**src/rtl/filter_step_seq.sv**
```systemverilog
// rtl/filter_step_seq.sv - step-level stimulus sequencer for a clocked filter model
// Drives v_in through a table of levels, samples v_out at the end of each step, flags range errors.
module filter_step_seq #(
    parameter int WIDTH      = 18,
    parameter int NUM_STEPS  = 4,
    parameter int SETTLE_CYC = 2,
    parameter int HOLD_CYC   = 64,
    parameter int LIMIT      = 24576,
    localparam int IDX_W     = (NUM_STEPS > 1) ? $clog2(NUM_STEPS) : 1
) (
    input  logic                    clk,
    input  logic                    rst,
    input  logic                    start,
    input  logic                    lvl_wr,
    input  logic [IDX_W-1:0]        lvl_addr,
    input  logic signed [WIDTH-1:0] lvl_data,
    output logic                    filt_rst,
    output logic signed [WIDTH-1:0] v_in,
    input  logic signed [WIDTH-1:0] v_out,
    output logic                    sample_valid,
    output logic signed [WIDTH-1:0] sample_data,
    output logic [IDX_W-1:0]        sample_idx,
    output logic                    busy,
    output logic                    done,
    output logic                    range_err
);

    localparam int CNT_MAX = (SETTLE_CYC > HOLD_CYC) ? SETTLE_CYC : HOLD_CYC;
    localparam int CNT_W   = (CNT_MAX > 1) ? $clog2(CNT_MAX) : 1;
    localparam logic [WIDTH:0] LIMIT_M = (WIDTH+1)'(LIMIT);

    typedef enum logic [1:0] {
        S_IDLE     = 2'd0,
        S_RST_FILT = 2'd1,
        S_STEP     = 2'd2,
        S_DONE     = 2'd3
    } state_t;

    state_t                  state_q, state_d;
    logic [CNT_W-1:0]        cnt_q, cnt_d;
    logic [IDX_W-1:0]        idx_q, idx_d;
    logic signed [WIDTH-1:0] table_q [NUM_STEPS];

    logic                    filt_rst_q, filt_rst_d;
    logic signed [WIDTH-1:0] v_in_q, v_in_d;
    logic                    sample_valid_q, sample_valid_d;
    logic signed [WIDTH-1:0] sample_data_q, sample_data_d;
    logic [IDX_W-1:0]        sample_idx_q, sample_idx_d;
    logic                    busy_q, busy_d;
    logic                    done_q, done_d;
    logic                    range_err_q, range_err_d;

    logic                    hold_end;
    logic                    wr_ok;
    logic signed [WIDTH:0]   v_ext;
    logic [WIDTH:0]          v_mag;
    logic                    over_limit;

    assign hold_end = (state_q == S_STEP) && (cnt_q == CNT_W'(HOLD_CYC - 1));
    assign wr_ok    = lvl_wr && (state_q == S_IDLE) &&
                      ({1'b0, lvl_addr} < (IDX_W+1)'(NUM_STEPS));

    // One extra bit so that negating the most negative code cannot wrap.
    assign v_ext      = {v_out[WIDTH-1], v_out};
    assign v_mag      = v_out[WIDTH-1] ? (~v_ext + 1'b1) : v_ext;
    assign over_limit = (v_mag > LIMIT_M);

    always_ff @(posedge clk or posedge rst) begin
        if (rst) begin
            state_q <= S_IDLE;
            cnt_q   <= '0;
            idx_q   <= '0;
        end else begin
            state_q <= state_d;
            cnt_q   <= cnt_d;
            idx_q   <= idx_d;
        end
    end

    always_comb begin
        state_d = state_q;
        cnt_d   = cnt_q;
        idx_d   = idx_q;
        unique case (state_q)
            S_IDLE: begin
                if (start) begin
                    state_d = S_RST_FILT;
                    cnt_d   = '0;
                end
            end
            S_RST_FILT: begin
                if (cnt_q == CNT_W'(SETTLE_CYC - 1)) begin
                    state_d = S_STEP;
                    cnt_d   = '0;
                    idx_d   = '0;
                end else begin
                    cnt_d = cnt_q + CNT_W'(1);
                end
            end
            S_STEP: begin
                if (hold_end) begin
                    cnt_d = '0;
                    if (idx_q == IDX_W'(NUM_STEPS - 1)) begin
                        state_d = S_DONE;
                    end else begin
                        idx_d = idx_q + IDX_W'(1);
                    end
                end else begin
                    cnt_d = cnt_q + CNT_W'(1);
                end
            end
            S_DONE:  state_d = S_IDLE;
            default: state_d = S_IDLE;
        endcase
    end

    // Outputs are derived from the next state so that they line up with it once registered.
    always_comb begin
        filt_rst_d     = (state_d == S_RST_FILT);
        v_in_d         = (state_d == S_STEP) ? table_q[idx_d] : '0;
        busy_d         = (state_d != S_IDLE);
        done_d         = (state_d == S_DONE);
        sample_valid_d = hold_end;
        sample_data_d  = hold_end ? v_out : sample_data_q;
        sample_idx_d   = hold_end ? idx_q : sample_idx_q;
        range_err_d    = range_err_q;
        if ((state_q == S_IDLE) && start) begin
            range_err_d = 1'b0;
        end else if ((state_q == S_STEP) && over_limit) begin
            range_err_d = 1'b1;
        end
    end

    always_ff @(posedge clk or posedge rst) begin
        if (rst) begin
            filt_rst_q     <= 1'b1;
            v_in_q         <= '0;
            sample_valid_q <= 1'b0;
            sample_data_q  <= '0;
            sample_idx_q   <= '0;
            busy_q         <= 1'b0;
            done_q         <= 1'b0;
            range_err_q    <= 1'b0;
        end else begin
            filt_rst_q     <= filt_rst_d;
            v_in_q         <= v_in_d;
            sample_valid_q <= sample_valid_d;
            sample_data_q  <= sample_data_d;
            sample_idx_q   <= sample_idx_d;
            busy_q         <= busy_d;
            done_q         <= done_d;
            range_err_q    <= range_err_d;
        end
    end

    always_ff @(posedge clk or posedge rst) begin
        if (rst) begin
            for (int i = 0; i < NUM_STEPS; i++) begin
                table_q[i] <= '0;
            end
        end else if (wr_ok) begin
            table_q[lvl_addr] <= lvl_data;
        end
    end

    assign filt_rst     = filt_rst_q;
    assign v_in         = v_in_q;
    assign sample_valid = sample_valid_q;
    assign sample_data  = sample_data_q;
    assign sample_idx   = sample_idx_q;
    assign busy         = busy_q;
    assign done         = done_q;
    assign range_err    = range_err_q;

endmodule

```
**config.mk**
```make
export PLATFORM = ihp-sg13g2
export DESIGN_NAME = filter_step_seq
export DESIGN_NICKNAME = d
export VERILOG_FILES = /design/src/rtl/filter_step_seq.sv
export SDC_FILE = /design/constraint.sdc
export NUM_CORES = 1
export LEC_CHECK = 0
export BUFFER_PORTS_ARGS = -buffer_cell sg13g2_buf_2
export CAP_MARGIN = 25
export CORE_UTILIZATION = 45
export DETAILED_ROUTE_END_ITERATION = 12
export PLACE_DENSITY_LB_ADDON = 0.15
export SYNTH_ARGS = -nofsm -noshare
export SYNTH_HDL_FRONTEND = slang
export SYNTH_SLANG_ARGS = --single-unit
```
**constraint.sdc**
```tcl
create_clock -name clk -period 7.3 [get_ports clk]
set_input_delay 0.73 -clock clk [delete_from_list [all_inputs] [get_ports clk]]
set_output_delay 0.73 -clock clk [all_outputs]
set_load 0.02 [all_outputs]
```
Word level (Yosys, flattened, before mapping)
Cells that the tools add are included.

storage, ports and cells
  bits in registers = 125
  bits of input ports = 42
  output and inout port bits = 43
  logic and storage cells = 68

operators by class
  add/sub/neg operators = 3
  magnitude comparators = 4
  equality and inequality tests = 10
  multiplexer cells = 23
  bitwise gates (word level) = 3
  reductions and logical operators = 10

operators by type and width
  operator               number
  $bwmux 72              1
  $mux 18                4
  $bmux 18 s2            1
  $demux 18 s2           1
  $add 19x1->19 const B  1
  $gt 19x15->1 const B   1
  $mux 19                1
  $not 19->19            1
  $mux 6                 3
  $pmux 6 s3             1
  $mux 2                 7
  $eq 2x2->1 const B     5
  $pmux 2 s4             1
  $add 6x1->6 const B    1
  $eq 6x1->1 const B     1
  $eq 6x6->1 const B     1
  $ge 3x3->1 const B     2
  $not 2->3              2
  $logic_and 1x1->1      5
  $eq 2x1->1 const B     2
  $pmux 2 s2             1
  $reduce_bool 2->1      2
  $lt 3x1->1 const B     1
  $reduce_bool 3->1      1
  5 further kinds        6

Depth between registers and ports, before layout
Gate-level depths: netlist of run 1.

  word-level depth = 9
  gate-level depth with buffers = 8

Least setup slack after synthesis of run 1
OpenSTA, ideal clock, no wires.

  path type = in2reg
  start point = input lvl_wr
  end point = register table_q[54] (netlist name)
  library setup time = 0.122 ns
  data arrival time = 1.376 ns
  setup slack = 5.803 ns
  stages on the path = 5
  buffers on the path = 2
  path through = nand2_1 > nor3_1 > buf_2 > buf_2 > mux2_1

on the way
  longest elaborated chain between the ends = 1

ends and longest elaborated chain
  element                        line  text
  start, declared                14    input logic lvl_wr,
  $logic_and 1x1->1              60    assign wr_ok = lvl_wr && (state_q == S_IDLE) &&
  end signal, assigned by index  162   table_q[lvl_addr] <= lvl_data;
  end, declared                  42    logic signed [WIDTH-1:0] table_q [NUM_STEPS];

No other way between the ends.
A chain may end at the register's enable or synchronous reset.

Final worst setup path of run 1
  start point = register state_q[0]
  end point = register table_q[60] (netlist name)

on the way
  longest elaborated chain between the ends = 2

ends and longest elaborated chain
  element                 line  text
  start, declared         39    state_t state_q, state_d;
  start signal, assigned  74    state_q <= state_d;
  $logic_not 2->1         60
  $logic_and 1x1->1       60

No other way between the ends.

==> results.toml, run 1 <==
[status]
status = "complete, but fails checks"
violations = "fanout limit"

[routing]
num_vias = 3626
drc = 0
routed_wl_um = 16900
first_pass_iters = 4
ant_nets = 0
wire_per_inst_um = 31.29
vias_per_cell = 6.715
drt-initial-drc-count = 188

[sta]
drv_fanout = 1
fmax_mhz = 471.5
finalHoldViolations = 0
setup_viol = 0
tightest_slew_ps = 769.2
layout_worst_path_cycle_share = 0.2905
slew_violations = 0
holdWs_ps = 292.4
rsz0062_at_grt = "no"
fin_setup_tns_ps = 0
fin_worst_skew_ps = 3.565
max_slew_margin = 0.6932
period_needed_ps = 2121

[placement]
portBuffers = 84
dp_hpwl_um = 12190
dpl.cell_count = 488
place_congestion = 0.5421

[yosys]
synthDominantCellAreaShare = 0.6405
ys_ff_latch = 125
syn_area_um2 = 9562
synthesis.nets = 423
yosysWarnings = 1
ys_seq_area_frac = 0.6405
syn_area_per_cell_um2 = 25.10
synth_area_leader_cell = "dfrbpq_1"
synthCells = 381
synth_area_leaders = "dfrbpq_1, mux2_1, a221oi_1"
synthDistinctLibCells = 28

[final_layout]
areaGrowthSynthToFinish_pct = 23.53
fin_nets = 581
fillers = 1050
multi_input_area_um2 = 3016
seq_area_um2 = 6124
antenna_cells = 0
drive_above_1_share = 0.2519
layoutNonFillerInstCount = 540

[power]
p_leak_nw = 661.8
power_mw = 2.627
p_per_area_nw_per_um2 = 222.4
peakVddDrop_v = 0.002842

[hold_path]
hold_start = "sample_idx[0]"
hold_path.class = "reg2reg"
whs_path_depth = 2
worstHoldEndpoint = "sample_idx[0]"

[worst_setup_path]
cp-startpoint = "state_q[0]"
critPathCaptureType = "register"
worstPathCellList = "nor2_1 -> nand2_1 -> nor3_1 -> buf_1 -> buf_1 -> mux2_1"
worstReg2RegStart = "state_q[0]"
criticalPathCategory = "reg2reg"
crit_required_ps = 7530
arrival_ps = 2350
critPathMaxFanout = 8
path_buf_inv = 2
path_delay_family = "simple AND/OR/NAND/NOR gates"
slowest_delay_ps = 610
slowest_stage = "nor3_1"
reg2reg_slack_ps = 5180
worstRegToRegCells = 6
crit_top_cell = "buf_1"
r2r_end = "table_q[60]"
critPathLaunchType = "register"

[grt]
overflow = 0
antenna_found_initial = 0
track_usage = 0.07126
grt_pass1_vias = 4003
grt_pass1_wl_um = 27190
grt_max_degree = 17

[clock_network]
cts.clk_slew.worst_paths_ps = 20
cts_setup_buffers = 0
clock_path_buffers = 3
cts.sinks = 125
cts_tree = "built"
ctsResizeCount = 0
cts_hold_buf = 0
cts-root-buf = "buf_8"
numCtsBuffers = 49
insertion_delay_ps = 360
h-tree-depth = 5

[die]
die-area_um2 = 32680
start_util = 0.4577
core_area_um2 = 20890
die_w_um = 180.8
fp.dieH_um = 180.8
pin_count = 85
nWellTaps = 0
std_cell_rows = 38

[run]
cap_violations = 0
[final cells by class]
cell class	instances	area share
Sequential cell	125	0.5184
Multi-Input combinational cell	223	0.2553
Clock buffer	49	0.1273
Timing Repair Buffer	130	0.09278
Inverter	10	0.004762
Clock inverter	3	0.001382
[state kept, by name, indices dropped and copies added, names as in the netlist]
signal / cells
table_q: 72
sample_data: 18
v_in: 18
cnt_q: 6
idx_q: 2
sample_idx: 2
state_q: 2
busy: 1
done: 1
filt_rst: 1
range_err: 1
sample_valid: 1
[cells in the mapped netlist]
library cell	instances
nor2b_1	2
inv_1	9
nand2_1	12
mux2_1	91
or3_1	1
and4_2	1
buf_8	5
and2_1	3
a21oi_1	25
nand3_1	1
a221oi_1	23
buf_1	2
or2_1	2
o21ai_1	11
nor4_1	4
buf_16	2
nand4_1	6
nor2_1	10
nand2b_1	4
dfrbpq_1	125
a21o_1	1
buf_2	11
inv_2	1
and3_1	2
a22oi_1	19
nor3_1	4
or4_2	1
buf_4	3
[power by group]
part	internal [mW]	switching, mW
registers	1.28	0.0844
logic	0.188	0.173
clock network	0.649	0.251
total	2.12	0.508
[per-layer routing]
layer,global-route usage,wire [µm]
Metal3,0.1175,8088
Metal2,0.1735,8597
Metal4,0,211
Metal5,0,0
[metrics by stage]
stage          instance area (µm²)  setup WS, ps  utilization
3_5_place_dp                 10290          4950       0.4926
4_1_cts                      11810          5142       0.5654
5_1_grt                      11810          4956       0.5654
2_1_floorplan                 9562          4223            -
6_report                     11810          5179       0.5654
3_3_place_gp                 10290          4980       0.4926
[placed cells by master (no fill, tap or decap)]
master,Yosys,routed
a21o_1,1,1
a21oi_1,25,25
a221oi_1,23,23
a22oi_1,19,19
and2_1,3,3
and3_1,2,2
and4_2,1,1
buf_1,2,46
buf_16,2,16
buf_2,11,84
buf_8,5,33
dfrbpq_1,125,125
inv_1,9,12
inv_2,1,1
mux2_1,91,91
nand2_1,12,12
nand2b_1,4,4
nand3_1,1,1
nand4_1,6,6
nor2_1,10,10
nor2b_1,2,2
nor3_1,4,4
nor4_1,4,4
o21ai_1,11,11
or2_1,2,2
or3_1,1,1
or4_2,1,1
[worst max-delay path by stage]
stage,depth (start not counted),to,slack (ps)
finish,6,table_q[60],5180
global route,8,v_in[5],4960
CTS,6,table_q[60],5140
detailed placement,6,table_q[60],4950
global placement,6,table_q[67],4980
floorplan,1,busy,4220
[worst reg2reg max path, delay by kind of cell (launching register included)]
family	cells	stage delay, ps
simple gates	3	1030
buf+inv	2	530
flops	1	230
mux	1	200
[cells by family (layout without fill, tap and decap cells)]
kind of cell           after synthesis  count (layout)  share of synthesized area
flip-flops                         125             125                     0.6405
multiplexers                        91              91                     0.1727
AND/OR/NAND/NOR                     53              53                    0.05067
buffers and inverters               33             192                    0.04422
AO/OA/AOI/OAI                       79              79                    0.09196
Note: power is estimated with default switching activity, not from simulation.
==> run 2: changes to the inputs <==
ABC_AREA = 1   (was not set)
clock period = 1.9 ns   (was 7.3 ns; I/O delays follow)
==> run 2 against run 1 <==
Net effect:
- the run still ends with fanout limit unresolved
- via count grew 24%
- critical path type unchanged
- sequential share of layout area shrank 4.0 points
- total power grew to 2.7 times the previous value
- first-iteration DRC count grew 23%
- wire length grew 17%
- synthesized cell count grew 52%
==> results.toml, run 2 <==
[routing]
dr_wl_metal3_um = 8871
wire_per_inst_um = 25.96
vias_per_cell = 5.896
drc = 0
num_vias = 4487
ant_nets = 0
drt-initial-drc-count = 231
wl_metal4_um = 270
routed_wl_um = 19760
metal2_length_um = 10610
first_pass_iters = 4

[yosys]
synthCells = 579
synth_area_leader_cell = "dfrbpq_1"
synthTopCellsByCount = "dfrbpq_1, nand2_1, o21ai_1"
synthMuxAreaShare = 0.02856
synth_flop_cell = "dfrbpq_1"
synth_comb_area_leader = "simple AND/OR/NAND/NOR gates"
synthesis.nets = 621
synthDistinctLibCells = 26
synth-simple-area-share = 0.2053
ys_seq_area_frac = 0.6025
synth_compound_area_frac = 0.09496
synth.most_common_cell = "dfrbpq_1"
ys_ff_latch = 125
syn_area_per_cell_um2 = 17.55
synth_area_leaders = "dfrbpq_1, o21ai_1, nand2_1"
syn_area_um2 = 10160
synthDominantCellAreaShare = 0.6025
synth_xor_area_frac = 0.001428
yosysWarnings = 1

[power]
peakVddDrop_v = 0.01477
p_per_area_nw_per_um2 = 560.6
p_leak_nw = 674.4

[clock_network]
h-tree-depth = 5
cts.sinks = 125
cts.clk_slew.worst_paths_ps = 20
clock_path_buffers = 3
insertion_delay_ps = 370
cts_tree = "built"
cts-root-buf = "buf_8"
numCtsBuffers = 49

[die]
die_w_um = 185.3
core_area_um2 = 22080
nWellTaps = 0
fp.dieH_um = 185.3
std_cell_rows = 39
start_util = 0.4604
die-area_um2 = 34330
pin_count = 85

[run]
cap_violations = 0

[hold_path]
whs_path_depth = 2
worstHoldEndpoint = "sample_data[16]"
hold_start = "v_out[16]"
hold_path.class = "in2reg"

[sta]
setup_viol = 0
fin_worst_skew_ps = 15.78
fmax_mhz = 611.9
finalHoldViolations = 0
rsz0062_at_grt = "no"
max_slew_margin = 0.8628
layout_worst_path_cycle_share = 0.8601
slew_violations = 0
drv_fanout = 1
tightest_slew_ps = 343.9
period_needed_ps = 1634
fin_setup_tns_ps = 0

[worst_setup_path]
reg2reg_slack_ps = 270
critPathLaunchType = "register"
arrival_ps = 1880
r2r_end = "v_in[15]"
worstRegToRegCells = 10
crit_required_ps = 2140
critPathCaptureType = "register"
critPathMaxFanout = 8
worstReg2RegStart = "cnt_q[0]"
criticalPathCategory = "reg2reg"

[final_layout]
areaGrowthSynthToFinish_pct = 26.03
layoutNonFillerInstCount = 761
antenna_cells = 0
regMostFlops = "table_q"
mostFrequentLayoutCells = "dfrbpq_1, buf_2, nand2_1"
fin_nets = 802
largest_reg_flops = 72
drive_above_1_share = 0.1997
final_common_cell = "dfrbpq_1"
fillers = 1149

[grt]
grt_pass1_wl_um = 30480
grt_pass1_vias = 4771
overflow = 0
antenna_found_initial = 0
track_usage = 0.07711
grt_max_degree = 17

[placement]
dp_hpwl_um = 14090
portBuffers = 84
dpl.cell_count = 697
place_congestion = 0.4666

[status]
status = "complete, but fails checks"
violations = "fanout limit"
run 2: cell types whose count changed after synthesis, moves of 17 or more:
cell / previous run / this run
mux2_1: 91 / 16
nand2_1: 12 / 87
o21ai_1: 11 / 77
nand3_1: 1 / 65
inv_1: 9 / 55
nand2b_1: 4 / 40
a221oi_1: 23 / 0
buf_1: 2 / 22
nand3b_1: 0 / 18
a22oi_1: 19 / 2
run 2: worst max-delay path, cell delays in order, from the launching register on:
cell	delay [ps]
dfrbpq_1	230
nand3_1	170
nor2_2	160
nand3_1	120
nand2_2	100
buf_1	150
buf_4	150
buf_1	170
nand3b_1	130
nand3_1	70
a21oi_1	70
run 2: cell families after synthesis:
| logic type | after synthesis |
|---|---|
| AOI/OAI and AO/OA | 106 |
| buffers and inverters | 92 |
| and+or+nand+nor | 239 |
| xor gates and xnor gates | 1 |
| muxes | 16 |
| DFF | 125 |
run 2: how the worst max path moves through the flow:
| stage | slack (ps) | start | end |
|---|---|---|---|
| floorplan | 410 | rst | busy |
| global placement | 420 | cnt_q[0] | v_in[16] |
| detailed placement | 300 | cnt_q[0] | v_in[15] |
| CTS | 250 | cnt_q[0] | v_in[15] |
| global route | 140 | cnt_q[0] | v_in[15] |
| finish | 270 | cnt_q[0] | v_in[15] |
run 2: power by group:
group	switching [mW]	internal (mW)	total [mW]
Clock	0.984	2.49	3.48
Sequential	0.00544	3.55	3.55
Combinational	0.0859	0.0619	0.148
Total	1.08	6.10	7.18
run 2: final cells by class:
class | instances | area (µm²) | area share
Sequential cell | 125 | 6124 | 0.4780
Multi-Input combinational cell | 362 | 3357 | 0.2620
Clock buffer | 49 | 1504 | 0.1174
Timing Repair Buffer | 165 | 1490 | 0.1163
Inverter | 57 | 319.3 | 0.02493
Clock inverter | 3 | 16.33 | 0.001275
run 2: what timing repair did:
| action | CTS | global route |
|---|---|---|
| endpoints found under the hold margin | 0 | 12 |
| hold buffers | 0 | 12 |
| setup buffers | 0 | 0 |
| resized for setup | 0 | 0 |
run 2: metrics by stage:
step | instance area [µm²] | util | worst slack (ps) | hold WS [ps] | total power [mW]
2_1_floorplan | 10170 | - | 406.5 | 265.6 | 3.641
3_3_place_gp | 11090 | 0.5025 | 416.1 | 274.6 | 3.711
3_5_place_dp | 11090 | 0.5025 | 296.8 | 278.8 | 3.713
4_1_cts | 12610 | 0.5713 | 253.0 | 8.574 | 7.194
5_1_grt | 12810 | 0.5802 | 139.3 | 4.119 | 7.358
6_report | 12810 | 0.5802 | 265.8 | 34.64 | 7.181
run 2: per-layer routing:
layer	track usage	part of all wire
Metal5	0	0
Metal4	0	0.014
Metal3	0.1247	0.45
Metal2	0.1903	0.54
==> run 3: changes to the inputs <==
--- a/config.mk
+++ b/config.mk
@@ -9,5 +9,7 @@
 export BUFFER_PORTS_ARGS = -buffer_cell sg13g2_buf_2
 export CAP_MARGIN = 25
-export CORE_UTILIZATION = 45
+export CELL_PAD_IN_SITES_DETAIL_PLACEMENT = 1
+export CELL_PAD_IN_SITES_GLOBAL_PLACEMENT = 1
+export CORE_UTILIZATION = 41
 export DETAILED_ROUTE_END_ITERATION = 12
 export PLACE_DENSITY_LB_ADDON = 0.15
==> constraint.sdc (replaced) <==
create_clock -name clk -period 1.9 [get_ports clk]
set_input_delay 0.475 -clock clk [delete_from_list [all_inputs] [get_ports clk]]
set_output_delay 0.475 -clock clk [all_outputs]
set_load 0.02 [all_outputs]
==> run 3 against run 2 <==
Net effect:
- the run still ends with fanout limit unresolved
- critical path depth is 3 lower
- cell area is 1.6% lower
- total power is 0.19% lower
- clock skew is 12 ps lower
- register-to-register slack better by 80 ps
- final cell count is 1.6% lower
- non-clock buffer count is 12 lower
- sequential share of layout area is 0.76 points higher
- worst setup slack better by 82 ps
- critical path type unchanged
==> results.toml, run 3 (synthesis results as in run 2) <==
[clock_network]
cts_tree = "built"
cts_hold_buf = 0
cts-root-buf = "buf_8"
insertion_delay_ps = 370
clock_path_buffers = 3
ctsResizeCount = 0
cts.clk_slew.worst_paths_ps = 20
numCtsBuffers = 49
cts_setup_buffers = 0
cts.sinks = 125
h-tree-depth = 5

[final_layout]
regMostFlops = "table_q"
antenna_cells = 0
drive_above_1_share = 0.2029
utilization = 0.5183
largest_reg_flops = 72
fillers = 1571
areaGrowthSynthToFinish_pct = 24.05
fin_nets = 790
final_common_cell = "dfrbpq_1"
mostFrequentLayoutCells = "dfrbpq_1, buf_2, nand2_1"

[power]
p_switching_mw = 1.074
p_int_mw = 6.092
p_leak_nw = 754.5
pwr-share-clk = 0.485
peakVddDrop_v = 0.01411
p_per_area_nw_per_um2 = 568.4
switching_share = 0.1499
power_frac_seq = 0.496
power_frac_comb = 0.019

[worst_setup_path]
critPathMaxFanout = 8
critPathCaptureType = "register"
worstReg2RegStart = "cnt_q[0]"
critPathLaunchType = "register"
reg2reg_slack_ps = 350
worstRegToRegCells = 7
crit_required_ps = 2130
criticalPathCategory = "reg2reg"
r2r_end = "v_in[8]"
arrival_ps = 1780

[hold_path]
whs_path_depth = 2
worstHoldEndpoint = "range_err"
hold_path.class = "reg2reg"
hold_start = "range_err"

[sta]
finalHoldViolations = 0
layout_worst_path_cycle_share = 0.8168
max_slew_margin = 0.8483
fmax_mhz = 644.3
slew_violations = 0
tightest_slew_ps = 380.3
fin_worst_skew_ps = 4.083
rsz0062_at_grt = "no"
drv_fanout = 1
setup_viol = 0
fin_setup_tns_ps = 0
period_needed_ps = 1552

[placement]
dp_hpwl_um = 15910
portBuffers = 84
place_congestion = 0.4911

[grt]
grt_pass1_wl_um = 33360
grt_pass1_vias = 4936
track_usage = 0.07944
overflow = 0
grt_max_degree = 17
antenna_found_initial = 0

[routing]
drc = 0
num_vias = 4559
first_pass_iters = 4
wire_per_inst_um = 28.62
drt-initial-drc-count = 203
vias_per_cell = 6.087
routed_wl_um = 21440
ant_nets = 0

[die]
start_util = 0.4178
die-area_um2 = 37040
die_w_um = 192.5
std_cell_rows = 41
core_area_um2 = 24330
fp.dieH_um = 192.5
pin_count = 85
nWellTaps = 0

[status]
status = "complete, but fails checks"
violations = "fanout limit"

[run]
cap_violations = 0
-- run 3: per-layer routing --
metal   up-vias  part of all wire  routed length [µm]  global-route usage
Metal1     2354                 -                   -                   -
Metal5        -            0.0012                  26                   0
Metal3       47              0.44                9408              0.1256
Metal4        5             0.013                 281           0.0006027
Metal2     2153              0.55               11720              0.1990
-- run 3: worst max path at each step --
stage	startpoint	to	slack, ps	cells after the start
floorplan	rst	busy	120	1
global placement	lvl_wr	table_q[58]	350	7
detailed placement	lvl_wr	table_q[12]	310	6
CTS	cnt_q[0]	v_in[4]	330	7
global route	cnt_q[0]	v_in[14]	190	10
finish	cnt_q[0]	v_in[8]	350	7
-- run 3: area by class of cell --
cell class / count / area [µm²] / share of cell area
Clock buffer: 49 / 1504 / 0.1193
Timing Repair Buffer: 153 / 1288 / 0.1022
Clock inverter: 3 / 16.33 / 0.001295
Sequential cell: 125 / 6124 / 0.4857
Inverter: 57 / 319.3 / 0.02533
Multi-Input combinational cell: 362 / 3357 / 0.2662
-- run 3: power groups by stage --
stage / registers, mW / logic [mW] / clock network (mW)
after floorplan: 3.59 / 0.0473 / 0
after global placement: 3.58 / 0.134 / 0
after detailed placement: 3.58 / 0.136 / 0
after CTS: 3.55 / 0.138 / 3.52
after global routing: 3.55 / 0.148 / 3.66
final: 3.55 / 0.135 / 3.48
-- run 3: through the flow --
step | total power, mW | hold WS (ps) | instances | instance area [µm²] | setup WS, ps
after floorplan | 3.641 | 265.6 | 579 | 10170 | 121.5
after global placement | 3.714 | 275.1 | 697 | 11090 | 353.4
after detailed placement | 3.717 | 280.2 | 697 | 11090 | 313.5
after CTS | 7.210 | 286.1 | 749 | 12610 | 334.8
after global routing | 7.363 | 282.7 | 749 | 12610 | 186.1
final | 7.167 | 284.1 | 749 | 12610 | 348.0
-- run 3: worst max-delay path: stages, from the launching register on --
cell and delay, ps:
dfrbpq_1 220, nand3_1 160, nor2_2 170, a22oi_1 230
inv_2 160, buf_1 230, nand3_1 140, a21oi_1 110
